## src/rtl/btn_mode_ctrl.sv

```systemverilog
// Button-driven mode/enable controller with req/ack update handshake toward the config block.
// Build option: define BTN_CTRL_REPEAT_EN to enable hold-to-auto-repeat on increment/decrement.
module btn_mode_ctrl #(
  parameter int          MODE_NUM   = 8,
  parameter logic [23:0] LONG_CNT   = 24'd12_000_000,
  parameter logic [23:0] REPEAT_CNT = 24'd2_400_000,
  localparam int         MODE_W     = $clog2(MODE_NUM)
) (
  input  logic              clk,
  input  logic              rst_n,
  input  logic [3:0]        btn_deb,
  output logic              cfg_req,
  input  logic              cfg_ack,
  output logic [MODE_W-1:0] cfg_mode,
  output logic              cfg_en,
  output logic              busy
);

  typedef enum logic [1:0] {S_IDLE, S_REQ, S_HOLD, S_REL} state_t;

  typedef struct packed {
    logic [MODE_W-1:0] mode;
    logic              en;
  } cfg_t;

  state_t      r_state;
  cfg_t        r_cfg;
  logic [1:0]  r_act;
  logic        r_req;
  logic        r_busy;
  logic [3:0]  r_btn_q;
  logic [3:0]  w_pressed;
  logic        w_any;
  logic [1:0]  w_sel;

`ifdef BTN_CTRL_REPEAT_EN
  logic [23:0] r_cnt;
  logic        r_rpt;
  logic [23:0] w_thr;
  logic        w_last;

  assign w_thr  = r_rpt ? REPEAT_CNT : LONG_CNT;
  assign w_last = (r_cnt == w_thr - 24'd1);
`else
  logic w_unused_params;
  assign w_unused_params = ^{LONG_CNT, REPEAT_CNT};
`endif

  assign w_pressed = ~r_btn_q;
  assign w_any     = |w_pressed;

  // lowest pressed index wins
  always_comb begin
    w_sel = 2'd3;
    if (w_pressed[2]) w_sel = 2'd2;
    if (w_pressed[1]) w_sel = 2'd1;
    if (w_pressed[0]) w_sel = 2'd0;
  end

  function automatic cfg_t f_apply(input cfg_t c, input logic [1:0] a);
    cfg_t n;
    n = c;
    case (a)
      2'd0: n.mode = (c.mode == MODE_W'(MODE_NUM - 1)) ? '0 : c.mode + 1'b1;
      2'd1: n.mode = (c.mode == '0) ? MODE_W'(MODE_NUM - 1) : c.mode - 1'b1;
      2'd2: n.mode = '0;
      default: n.en = ~c.en;
    endcase
    return n;
  endfunction

  always_ff @(posedge clk or negedge rst_n) begin
    if (!rst_n) begin
      r_state <= S_IDLE;
      r_cfg   <= '{mode: '0, en: 1'b1};
      r_act   <= 2'd0;
      r_req   <= 1'b0;
      r_busy  <= 1'b0;
      r_btn_q <= 4'hF;
`ifdef BTN_CTRL_REPEAT_EN
      r_cnt   <= 24'd0;
      r_rpt   <= 1'b0;
`endif
    end else begin
      r_btn_q <= btn_deb;
      case (r_state)
        S_IDLE: begin
          if (w_any) begin
            r_act   <= w_sel;
            r_cfg   <= f_apply(r_cfg, w_sel);
            r_req   <= 1'b1;
            r_busy  <= 1'b1;
            r_state <= S_REQ;
`ifdef BTN_CTRL_REPEAT_EN
            r_cnt   <= 24'd0;
            r_rpt   <= 1'b0;
`endif
          end
        end
        // setting is frozen until the consumer accepts it
        S_REQ: begin
          if (cfg_ack) begin
            r_req   <= 1'b0;
            r_state <= S_HOLD;
`ifdef BTN_CTRL_REPEAT_EN
            r_cnt   <= 24'd0;
`endif
          end
        end
        S_HOLD: begin
          if (!w_pressed[r_act]) begin
            r_state <= S_REL;
          end
`ifdef BTN_CTRL_REPEAT_EN
          else if (!r_act[1] && w_last) begin
            r_cfg   <= f_apply(r_cfg, r_act);
            r_rpt   <= 1'b1;
            r_cnt   <= 24'd0;
            r_req   <= 1'b1;
            r_state <= S_REQ;
          end else begin
            r_cnt   <= r_cnt + 24'd1;
          end
`endif
        end
        S_REL: begin
          if (&r_btn_q) begin
            r_busy  <= 1'b0;
            r_state <= S_IDLE;
          end
        end
        default: r_state <= S_IDLE;
      endcase
    end
  end

  assign cfg_req  = r_req;
  assign cfg_mode = r_cfg.mode;
  assign cfg_en   = r_cfg.en;
  assign busy     = r_busy;

endmodule

```

## config.mk

```make
export PLATFORM = asap7
export DESIGN_NAME = btn_mode_ctrl
export DESIGN_NICKNAME = d
export VERILOG_FILES = /design/src/rtl/btn_mode_ctrl.sv
export SDC_FILE = /design/constraint.sdc
export NUM_CORES = 1
export LEC_CHECK = 0
export ABC_CLOCK_PERIOD_IN_PS = 270
export BUFFER_PORTS_ARGS = -buffer_cell BUFx4_ASAP7_75t_R
export CAP_MARGIN = 20
export CORE_UTILIZATION = 55
export CORNER = TC
export CTS_CLUSTER_DIAMETER = 20
export CTS_CLUSTER_SIZE = 16
export DETAILED_ROUTE_END_ITERATION = 7
export PLACE_DENSITY_LB_ADDON = 0.08
export SYNTH_ARGS = -nofsm -noshare
export SYNTH_HDL_FRONTEND = slang
export SYNTH_SLANG_ARGS = --single-unit
export TNS_END_PERCENT = 30
```

## constraint.sdc

```tcl
# times in ps, capacitances in fF
create_clock -name clk -period 270 [get_ports clk]
set_input_delay 81 -clock clk [delete_from_list [all_inputs] [get_ports clk]]
set_output_delay 81 -clock clk [all_outputs]
set_load 5 [all_outputs]
```

# Word-level counts from Yosys, hierarchy flattened
# Index checks and enable logic that the tools add are counted.
[classes]
addsub = 2
n_lt_le_gt_ge = 1
n_eq_ne = 10
n_mux = 18
bitwise = 3
reduce_logical = 15
[op_table]
columns = ["cell", "count"]
rows = [
  ["2-to-1 mux 2 bit", 6],
  ["AND reduction 3 bit", 4],
  ["case mux 3 bit (3 select lines)", 1],
  ["inequality test 2 bit, second input constant", 4],
  ["case mux 2 bit (4 select lines)", 1],
  ["AND reduction 4 bit", 2],
  ["== test 2 bit, second input constant", 3],
  ["2-to-1 mux 3 bit", 2],
  ["2-to-1 mux 1 bit", 5],
  ["== test 2 x 1 -> 1 bit, second input constant", 2],
  ["zero test 2 bit", 2],
  ["NOT 4 bit", 1],
  ["case mux 1 bit (2 select lines)", 2],
  ["nonzero test 2 bit", 2],
  ["OR reduction 4 bit", 1],
  ["adder 3 x 1 -> 3 bit, second input constant", 1],
  ["== test 3 bit, second input constant", 1],
  ["zero test 3 bit", 1],
  ["< comparator 2 x 3 -> 1 bit, second input constant", 1],
  ["nonzero test 3 bit", 1],
  ["OR reduction 3 bit", 1],
  ["subtractor 3 x 1 -> 3 bit, second input constant", 1],
  ["binary-select mux 1 bit (select 2 bit)", 1],
  ["NOT 1 bit", 2],
  ["AND reduction 2 bit", 1],
]
[word_totals]
ff_bits = 14
in_bits = 7
elab_cells = 56

# Longest topological paths before layout
# Gate-level depths: netlist of the first run.
[logic_depth]
ltp_word = 8
mapped_depth = 5
depth_no_buf = 4

# Worst setup path after synthesis of the first run
# No wires, ideal clock.
[synth_timing]
path_type = "reg-to-reg"
start = "reg r_btn_q[0]"
end = "reg r_cfg, in the netlist cfg_mode[2]"
arrival_time_ps = 203.6
required_ps = 261.5
slack_ps = 57.9
path_stages_with_launch = 5
path_buffers = 0
cell_sequence = "DFFASRHQNx1 INVx2 OA211x2 OR4x1 OA211x2"
[synth_via]
elab_chain_cells = 5
[synth_lines]
columns = ["element", "line", "text"]
rows = [
  ["start, declared", "31", "logic [3:0] r_btn_q;"],
  ["start signal, assigned", "85", "r_btn_q <= btn_deb;"],
  ["NOT 4 bit *", "49", "assign w_pressed = ~r_btn_q;"],
  ["2-to-1 mux 2 bit", "57", "if (w_pressed[0]) w_sel = 2'd0;"],
  ["== test 2 bit, or another cell as far along", "63", "case (a)"],
  ["nonzero test 3 bit (no line)", "--", ""],
  ["AND reduction 3 bit (no line)", "--", ""],
  ["end signal, assigned", "75", "r_cfg <= '{mode: '0, en: 1'b1};"],
  ["end signal, assigned", "90", "r_cfg <= f_apply(r_cfg, w_sel);"],
  ["end, declared", "27", "cfg_t r_cfg;"],
]
# Mark *: on every way between the ends. The rest lies on a longest branch, timed or not.
# A chain may end at the register's enable or synchronous reset.

# Final worst setup path of the first run
[layout_timing]
start = "reg r_cfg, in the netlist cfg_mode[0]"
end = "out cfg_mode[0]"
[layout_lines]
columns = ["element", "line", "text"]
rows = [
  ["end, declared", "14", "output logic [MODE_W-1:0] cfg_mode,"],
]
# No word-level cell between the ends.

==> results of run 1 <==
[cells in the mapped netlist, drive strengths merged]
| library cell | count | area share (%) |
|---|---|---|
| DFFASRHQN | 14 | 48 |
| INV | 11 | 4.8 |
| OA21 | 10 | 9.3 |
| AO21 | 8 | 6.5 |
| AND2 | 5 | 4.0 |
| AOI21 | 4 | 4.3 |
| NOR2 | 4 | 4.3 |
| OA211 | 3 | 3.2 |
| OR4 | 3 | 2.9 |
| AND3 | 2 | 1.6 |
| NAND2 | 2 | 1.6 |
| AND4 | 1 | 1.1 |
| AOI221 | 1 | 1.9 |
| BUF | 1 | 1.3 |
| OA22 | 1 | 1.3 |
| OR2 | 1 | 0.80 |
| OR3 | 1 | 0.80 |
| TIEHI | 1 | 0.40 |
| XNOR2 | 1 | 1.5 |
[cells by family (layout without fill, tap and decap cells)]
| kind of cell | count (synthesis) | in the layout | synth area share [%] |
|---|---|---|---|
| flops | 14 | 14 | 48.5 |
| other cells | 1 | 14 | 0.399 |
| buf+inv | 12 | 27 | 6.13 |
| simple gates | 19 | 19 | 17.0 |
| compound gates | 27 | 27 | 26.5 |
| xor+xnor | 1 | 1 | 1.46 |
[per-stage QoR]
| step | hold slack (ps) | area [sq um] | util [%] |
|---|---|---|---|
| after global placement | 63.7 | 13.6 | 71.2 |
| final | 38.1 | 13.8 | 72.3 |
| after floorplan | 54.3 | 11.5 | - |
| after global routing | 35.4 | 13.8 | 72.3 |
| after detailed placement | 64.1 | 13.6 | 71.2 |
| after CTS | 38.1 | 13.8 | 72.3 |
[power groups by stage]
stage	sequential, uW	combinational [uW]	clock, uW
6_report	90.8	103	29.0
4_1_cts	90.9	103	29.9
3_5_place_dp	92.4	103	0
5_1_grt	92.1	107	32.2
3_3_place_gp	92.0	102	0
2_1_floorplan	92.6	76.9	0
[path summary, 6_finish.rpt]
check                      depth (start not counted)   startpoint  slack (ps)          end
max                                                2  cfg_mode[0]          12  cfg_mode[0]
min                                                1        rst_n          38  cfg_mode[2]
max reg2reg                                        4   r_btn_q[1]          40   r_state[0]
min reg2reg                                        1     r_act[1]          63     r_act[1]
max in group asynchronous                          1        rst_n         198   r_btn_q[1]
min in group clk                                   1   btn_deb[2]          45   r_btn_q[2]
[flip-flops by register name, summed over array words and instances (netlist names)]
name      cells
r_btn_q       4
cfg_req       1
cfg_mode      3
cfg_en        1
r_act         2
r_state       2
busy          1
[worst max-delay path: stages (launching register included)]
cell	delay, ps
DFFASRHQNx1	78
INVx2	23
BUFx4	34
[cell type report]
type                            instances  area [sq um]  area share (%)
Tap cell                               32         0.933            6.74
Timing Repair Buffer                   13          1.31            9.48
Sequential cell                        14          5.31            38.4
Inverter                               11         0.525            3.79
Tie cell                               14         0.612            4.43
Multi-Input combinational cell         47          4.93            35.6
Clock buffer                            3         0.219            1.58
[routing by layer]
layer / wire, um / part of all wire (%) / vias to the layer above
M1: - / - / 295
M3: 88 / 51 / 36
M5: 9 / 5.2 / 0
M4: 14 / 8.1 / 13
M7: 0 / 0 / -
M6: 0 / 0 / 0
M2: 59 / 34 / 404
==> qor.csv, run 1 <==
stage,metric,value,unit
run_status,status,"complete, no violations",
floorplanning,Die Wd,6.46,um
layout,number of diodes,0,
global_routing,M3 Use GR,11.7,%
layout,Filler cells,89,
drt,WL/cell,1.28,um
global_routing,vias in the first global route,727,
power,Sw Share,37.8,%
place,number of buffers added on ports,12,
power,power per cell area,16100,mW/mm^2
drt,Iteration-0 DRC Markers,6,
drt,Detailed Routing Iterations Pass 1,2,
sta,total negative slack,0,ps
synth,register area share after synthesis,48.5,%
global_routing,largest net degree at the start of global routing,15,
layout,Layout area overhead,26.4,%
floorplanning,Boundary Pins,13,
drt,# DRC,0,
clock_tree,"Reg clk slew, reported paths",23,ps
setup_path,crit-path max FO,5,
sta,setup ws final,12.1,ps
sta,crit path time final,258,ps
sta,part of the cycle the worst path needs,95.5,%
clock_tree,deepest clock path buffer count,2,
place,hpwl dp,138,um
drt,Routed WL,172,um
global_routing,total grt overflow,0,
global_routing,first-pass GRT wire length,302,um
floorplanning,Core Area,19.1,sq um
power,static leakage,0.0100,uW
setup_path,Critical Path End Type,primary output,
floorplanning,Die H,6.46,um
global_routing,M2 GRT Util,11.1,%
drt,Via density,5.58,
synth,synthesized cell area,11.0,sq um
synth,Cells after Synth,74,
layout,NumNets Final,111,
floorplanning,die area,41.7,sq um
power,share of total power in sequential cells,40.8,%
setup_path,Startpoint Class,flop,
layout,fin cells,134,
global_routing,M4 GRT Util,2.50,%
power,clock group share of total power,13.0,%
floorplanning,Rows,16,
layout,most frequent cells in the layout,"14 x DFFASRHQNx1, 14 x TIEHIx1, 12 x BUFx4",
clock_tree,worst skew pair latency,41,ps
place,DP Worst Slack,44.5,ps
clock_tree,CTS Root Cell,BUFx2,
synth,Syn. warnings,1,
power,net switching power,84.1,uW
clock_tree,Post-CTS Setup Bufs,0,
setup_path,critical path required time,189,ps
clock_tree,Num Clock Sinks,14,
sta,# setup viols final,0,
setup_path,Critical Path AT,177,ps
clock_tree,TritonCTS clock tree,done,
layout,share of cells above drive strength 1,44.1,%
synth,"Distinct cells, synth",23,
global_routing,gr busiest metal,M3,
drt,Via Count,748,
setup_path,Crit Path Category,flop to primary output,
sta,slew margin rel.,76.0,%
place,RD Place Congestion,0.492,
clock_tree,H-tree levels,1,
drt,Post-DRT Antenna Nets,0,
synth,post-synthesis average cell area,0.148,sq um
hold_path,Worst Hold Class,input pin to async pin,
job,maxcap violations,0,
clock_tree,# hold bufs at CTS,0,
sta,RSZ-0062 raised after global routing,false,
sta,"Hold Violations, Final",0,
synth,number of synthesized register bits,14,
sta,clk_skew,2.88,ps
clock_tree,post_cts resized,0,
floorplanning,Starting Density,57.2,%
sta,Final Slew Violations,0,
clock_tree,total CTS buffers,3,
global_routing,Tot GR Track Use,5.82,%
place,placed insts,131,
sta,Fmax achieved,3880,MHz
power,Comb power frac,46.2,%
power,Int Pwr,139,uW
sta,Slew @ Worst Pin,76.8,ps
power,Max VDD drop,6170,uV
power,Overall Power,223,uW
(Power assumes the default switching activity.)
==> inputs of run 2 (changes only) <==
ABC_AREA = 1   (was not set)
ABC_CLOCK_PERIOD_IN_PS = 330   (was 270)
CORE_UTILIZATION = 60   (was 55)
CTS_CLUSTER_DIAMETER = 50   (was 20)
clock period = 330 ps   (was 270 ps; I/O delays follow)
==> run 2 against run 1 <==
Critical path depth is the same. Sequential cell count stayed put. Count of clock-buffer cells in the layout rose by 1. Worst setup slack improved by 48 ps. Die area is 1.7% lower. Sequential power fell by 10%. Core utilization increased by 5.1 points. Synthesized cell count rose by 4.1%. Global-route usage is essentially flat. Largest power group unchanged. Highest routed layer unchanged.
==> qor.csv, run 2 <==
stage,metric,value,unit
synth,synthesized cell area,11.6,sq um
synth,register area share after synthesis,45.6,%
setup_path,Crit Path Category,flop to primary output,
global_routing,first-pass GRT wire length,296,um
place,hpwl dp,129,um
power,power per cell area,15100,mW/mm^2
layout,number of diodes,0,
power,Max VDD drop,6540,uV
sta,slew margin rel.,78.0,%
clock_tree,Num Clock Sinks,14,
job,maxcap violations,0,
place,RD Place Congestion,0.471,
sta,clk_skew,2.97,ps
drt,Routed WL,164,um
place,number of buffers added on ports,12,
layout,max FFs per register,4,
floorplanning,Boundary Pins,13,
run_status,status,"complete, no violations",
place,DP Worst Slack,105,ps
sta,crit path time final,270,ps
setup_path,Reg2Reg Setup Slack,116,ps
clock_tree,"Reg clk slew, reported paths",26,ps
hold_path,Worst Hold Class,input pin to async pin,
synth,Yosys top cell area share,45.6,%
setup_path,Startpoint Class,flop,
setup_path,crit-path max FO,4,
place,"Cell Area, Placed",14.2,sq um
global_routing,Tot GR Track Use,5.86,%
floorplanning,Die Wd,6.41,um
power,static leakage,0.00959,uW
setup_path,Worst R2R Path Depth,5,
setup_path,slowest CP cell,DFFASRHQNx1,
synth,number of synthesized register bits,14,
sta,Slew @ Worst Pin,70.4,ps
setup_path,CP peak stage delay,77,ps
sta,Fmax achieved,3700,MHz
synth,dominant cell type by area after synthesis,DFFASRHQNx1,
layout,Filler cells,77,
drt,Detailed Routing Iterations Pass 1,2,
sta,RSZ-0062 raised after global routing,false,
drt,Via density,5.21,
floorplanning,die area,41.0,sq um
sta,"Hold Violations, Final",0,
drt,WL/cell,1.20,um
synth,largest cells by area after synthesis,"DFFASRHQNx1 46%, OAI21x1 7.0%, NOR2x1 5.3%, AOI211x1 4.5%, INVx1 4.1%",
drt,# DRC,0,
global_routing,total grt overflow,0,
layout,share of cells above drive strength 1,31.4,%
sta,part of the cycle the worst path needs,81.9,%
clock_tree,worst skew pair latency,43,ps
drt,DR WL M4,17,um
layout,post-route cell area,14.6,sq um
setup_path,critical path required time,231,ps
floorplanning,Core Area,18.9,sq um
sta,setup ws final,59.7,ps
clock_tree,CTS Root Cell,BUFx2,
layout,NumNets Final,113,
setup_path,crit path cell chain,INVx1 -> BUFx4,
synth,XOR/XNOR share of the synthesized area,4.26,%
setup_path,Critical Path End Type,primary output,
layout,most frequent cells in the layout,"14 x DFFASRHQNx1, 14 x TIEHIx1, 12 x BUFx4",
setup_path,reg-to-reg startpoint,r_btn_q[0],
clock_tree,post_cts resized,0,
global_routing,largest net degree at the start of global routing,15,
synth,"Distinct cells, synth",22,
drt,M3 wire len,87,um
floorplanning,Rows,16,
synth,Cells after Synth,77,
drt,max layer used,M5,
synth,adder and majority gate portion of the synthesized area,0,%
drt,Post-DRT Antenna Nets,0,
synth,post-synthesis compound-gate area fraction,22.5,%
layout,Largest Register,r_btn_q,
setup_path,R2R Path End,r_act[1],
clock_tree,Post-CTS Setup Bufs,0,
clock_tree,H-tree levels,1,
clock_tree,# hold bufs at CTS,0,
drt,Via Count,714,
clock_tree,total CTS buffers,3,
drt,Iteration-0 DRC Markers,5,
sta,Final Slew Violations,0,
synth,cell with the most instances after synthesis,DFFASRHQNx1,
floorplanning,Starting Density,61.6,%
layout,Layout area overhead,25.5,%
global_routing,vias in the first global route,756,
synth,Synth top cells by count,"14 x DFFASRHQNx1, 11 x INVx1, 7 x NOR2x1, 7 x OAI21x1, 5 x NAND2x1",
sta,total negative slack,0,ps
synth,post-synthesis average cell area,0.151,sq um
synth,"FFs w/ async S/R, synth",100,%
setup_path,Critical Path AT,171,ps
drt,M2 WL,52,um
floorplanning,Die H,6.41,um
synth,largest family of logic cells by synthesized area,compound AO/OA/AOI/OAI gates,
sta,# setup viols final,0,
synth,Syn. warnings,1,
synth,dominant synthesized flop cell,DFFASRHQNx1,
clock_tree,TritonCTS clock tree,done,
synth,Simple-Gate Fraction of Synth Area,20.9,%
clock_tree,deepest clock path buffer count,2,
layout,fin util,77.4,%
==> run 2: cell types whose count changed after synthesis, moves of 4 or more <==
cell / previous run / this run
NOR2x1: 2 / 7
OA21x2: 10 / 3
AO21x1: 7 / 3
OAI21x1: 0 / 7
==> run 2: per-stage QoR <==
stage	hold slack (ps)	cells	total power (uW)
after floorplan	55.2	90	163
after global routing	52.1	137	229
after detailed placement	57.1	133	187
final	54.6	137	221
after CTS	54.2	137	222
after global placement	56.4	133	185
==> run 2: per-layer routing <==
metal	global-route usage, %	up-vias
M7	0	-
M6	0	0
M5	2.62	0
M4	3.47	11
M3	12.3	40
M2	10.3	380
M1	-	283
==> run 2: worst max-delay path, delay by kind of cell (launching register included) <==
family	cells	cell delay, ps
buffers and inverters	2	52
flip-flops	1	76
==> run 2: cell type report <==
cell class / instances / area [sq um] / share of cell area [%]
multi-input cells: 48 / 5.55 / 38.0
flip-flops and latches: 14 / 5.31 / 36.3
repair buffers: 12 / 1.22 / 8.37
well taps: 32 / 0.933 / 6.38
tie cells: 14 / 0.612 / 4.19
inverters: 13 / 0.598 / 4.09
clock buffers: 4 / 0.394 / 2.69
==> run 2: power by group <==
part | internal, uW | switching, uW | leakage (uW)
Combinational | 48.1 | 55.6 | 0.00669
Sequential | 65.2 | 16.4 | 0.00245
Clock | 19.4 | 16.1 | 0.000443
Total | 133 | 88.1 | 0.00959
==> run 2: kinds of logic (layout without fill, tap and decap cells) <==
kind of cell              Yosys count  in the layout
AOI/OAI and AO/OA                  22             22
xor gates and xnor gates            3              3
buffers and inverters              14             29
DFF                                14             14
other                               1             14
and+or+nand+nor                    23             23
==> run 2: worst max-delay path by stage <==
stage,start,endpoint,depth (start not counted)
global placement,cfg_mode[0],cfg_mode[0],2
global route,cfg_mode[0],cfg_mode[0],2
floorplan,cfg_mode[0],cfg_mode[0],1
detailed placement,cfg_ack,r_state[0],5
CTS,cfg_mode[0],cfg_mode[0],2
finish,cfg_mode[0],cfg_mode[0],2
==> inputs of run 3 (changes only) <==
ABC_CLOCK_PERIOD_IN_PS = 271   (was 330)
CORE_ASPECT_RATIO = 1.25   (was not set)
CORE_UTILIZATION = 55   (was 60)
clock period = 271 ps   (was 330 ps; I/O delays follow)
==> run 3 against run 2 <==
Register-to-register slack got worse by 56 ps. Sequential cell count stayed put. Sequential power rose by 23%. Core utilization is 2.5 points lower. Highest routed layer unchanged. Largest power group unchanged. Non-clock buffer count unchanged. Critical path depth unchanged. Worst hold slack got worse by 18 ps.
==> qor.csv, run 3 (same netlist as run 2, synthesis figures left out) <==
stage,metric,value,unit
drt,Iteration-0 DRC Markers,2,
sta,# setup viols final,0,
run_status,status,"complete, no violations",
place,RD Place Congestion,0.485,
clock_tree,Post-CTS Setup Bufs,0,
layout,most frequent cells in the layout,"14 x DFFASRHQNx1, 14 x TIEHIx1, 12 x BUFx4",
floorplanning,Starting Density,59.2,%
hold_path,Worst Hold Class,input pin to async pin,
clock_tree,total CTS buffers,3,
job,maxcap violations,0,
sta,clk_skew,3.26,ps
drt,Via Count,698,
setup_path,CP peak stage delay,78,ps
sta,crit path time final,255,ps
global_routing,Tot GR Track Use,5.53,%
sta,Fmax achieved,3930,MHz
setup_path,Crit Path Category,flop to primary output,
layout,share of cells above drive strength 1,31.4,%
layout,number of diodes,0,
setup_path,critical path startpoint,cfg_mode[0],
setup_path,critical path required time,190,ps
layout,Largest Register,r_btn_q,
floorplanning,Die Wd,6.12,um
drt,# DRC,0,
clock_tree,deepest clock path buffer count,2,
power,power per cell area,18300,mW/mm^2
sta,RSZ-0062 raised after global routing,false,
global_routing,largest net degree at the start of global routing,15,
layout,max FFs per register,4,
floorplanning,Core Area,19.7,sq um
sta,slew margin rel.,78.0,%
place,hpwl dp,142,um
setup_path,crit-path max FO,4,
clock_tree,CTS Root Cell,BUFx2,
place,placed insts,137,
sta,part of the cycle the worst path needs,93.9,%
layout,Filler cells,106,
drt,Via density,4.95,
clock_tree,H-tree levels,1,
global_routing,first-pass GRT wire length,290,um
global_routing,vias in the first global route,701,
setup_path,Critical Path End Type,primary output,
sta,total negative slack,0,ps
global_routing,total grt overflow,0,
layout,NumNets Final,113,
setup_path,slowest CP cell,DFFASRHQNx1,
clock_tree,worst skew pair latency,43,ps
drt,Detailed Routing Iterations Pass 1,2,
setup_path,Worst Path Buf+Inv,2,
floorplanning,Die H,7.15,um
place,number of buffers added on ports,12,
floorplanning,Boundary Pins,13,
drt,WL/cell,1.22,um
clock_tree,# hold bufs at CTS,0,
drt,Post-DRT Antenna Nets,0,
sta,Final Slew Violations,0,
setup_path,"Largest delay share family, worst path",flip-flops,
setup_path,reg-to-reg startpoint,r_btn_q[0],
drt,Routed WL,172,um
power,static leakage,0.00959,uW
setup_path,Startpoint Class,flop,
layout,fin cells,141,
clock_tree,Num Clock Sinks,14,
power,Max VDD drop,6470,uV
clock_tree,TritonCTS clock tree,done,
floorplanning,die area,43.7,sq um
clock_tree,"Reg clk slew, reported paths",26,ps
sta,Slew @ Worst Pin,70.4,ps
setup_path,Critical Path AT,173,ps
layout,Layout area overhead,26.5,%
clock_tree,post_cts resized,0,
setup_path,crit path cell chain,INVx1 -> BUFx4,
floorplanning,Rows,18,
sta,"Hold Violations, Final",0,
-- run 3: cell counts in the layout (fill, tap and decap cells not counted) --
No cell type changed its count.
-- run 3: per-stage QoR --
step	area (sq um)	setup WS, ps	hold WS, ps	power, uW	utilization, %
after detailed placement	14.3	61.0	57.4	229	72.9
final	14.7	16.4	36.9	270	74.9
after global placement	14.3	64.5	57.4	227	72.9
after global routing	14.7	8.55	34.9	279	74.9
after CTS	14.7	15.0	36.8	271	74.9
after floorplan	12.2	68.7	54.6	199	-
-- run 3: layout make-up --
cell class | instances | area (sq um) | share of cell area [%]
tap | 36 | 1.05 | 7.12
timing repair buffer | 12 | 1.22 | 8.31
tie | 14 | 0.612 | 4.15
clock buffer | 4 | 0.394 | 2.67
sequential | 14 | 5.31 | 36.0
inverter | 13 | 0.598 | 4.06
multi-input combinational | 48 | 5.55 | 37.7
-- run 3: final timing paths --
kind / end / slack, ps / cells past startpoint
setup / recovery: cfg_mode[0] / 16 / 2
max in group asynchronous: r_btn_q[2] / 200 / 1
min in group clk: r_btn_q[3] / 43 / 1
hold / removal: r_state[0] / 37 / 1
setup reg to reg: r_act[1] / 60 / 5
hold reg to reg: busy / 56 / 1
-- run 3: power breakdown --
part | leakage [uW] | switching [uW] | total, uW | internal [uW]
logic | 0.00669 | 67.9 | 127 | 58.6
clock network | 0.000443 | 19.6 | 43.2 | 23.6
registers | 0.00245 | 20.9 | 100 | 79.4
-- run 3: routing by layer --
layer  routed length, um  vias to the layer above  track usage [%]
M1                     -                      284                -
M2                    58                      376             10.2
M3                    90                       29             11.3
M4                    15                        9             2.53
M5                     7                        0             3.18
M6                     0                        0                0
M7                     0                        -                0
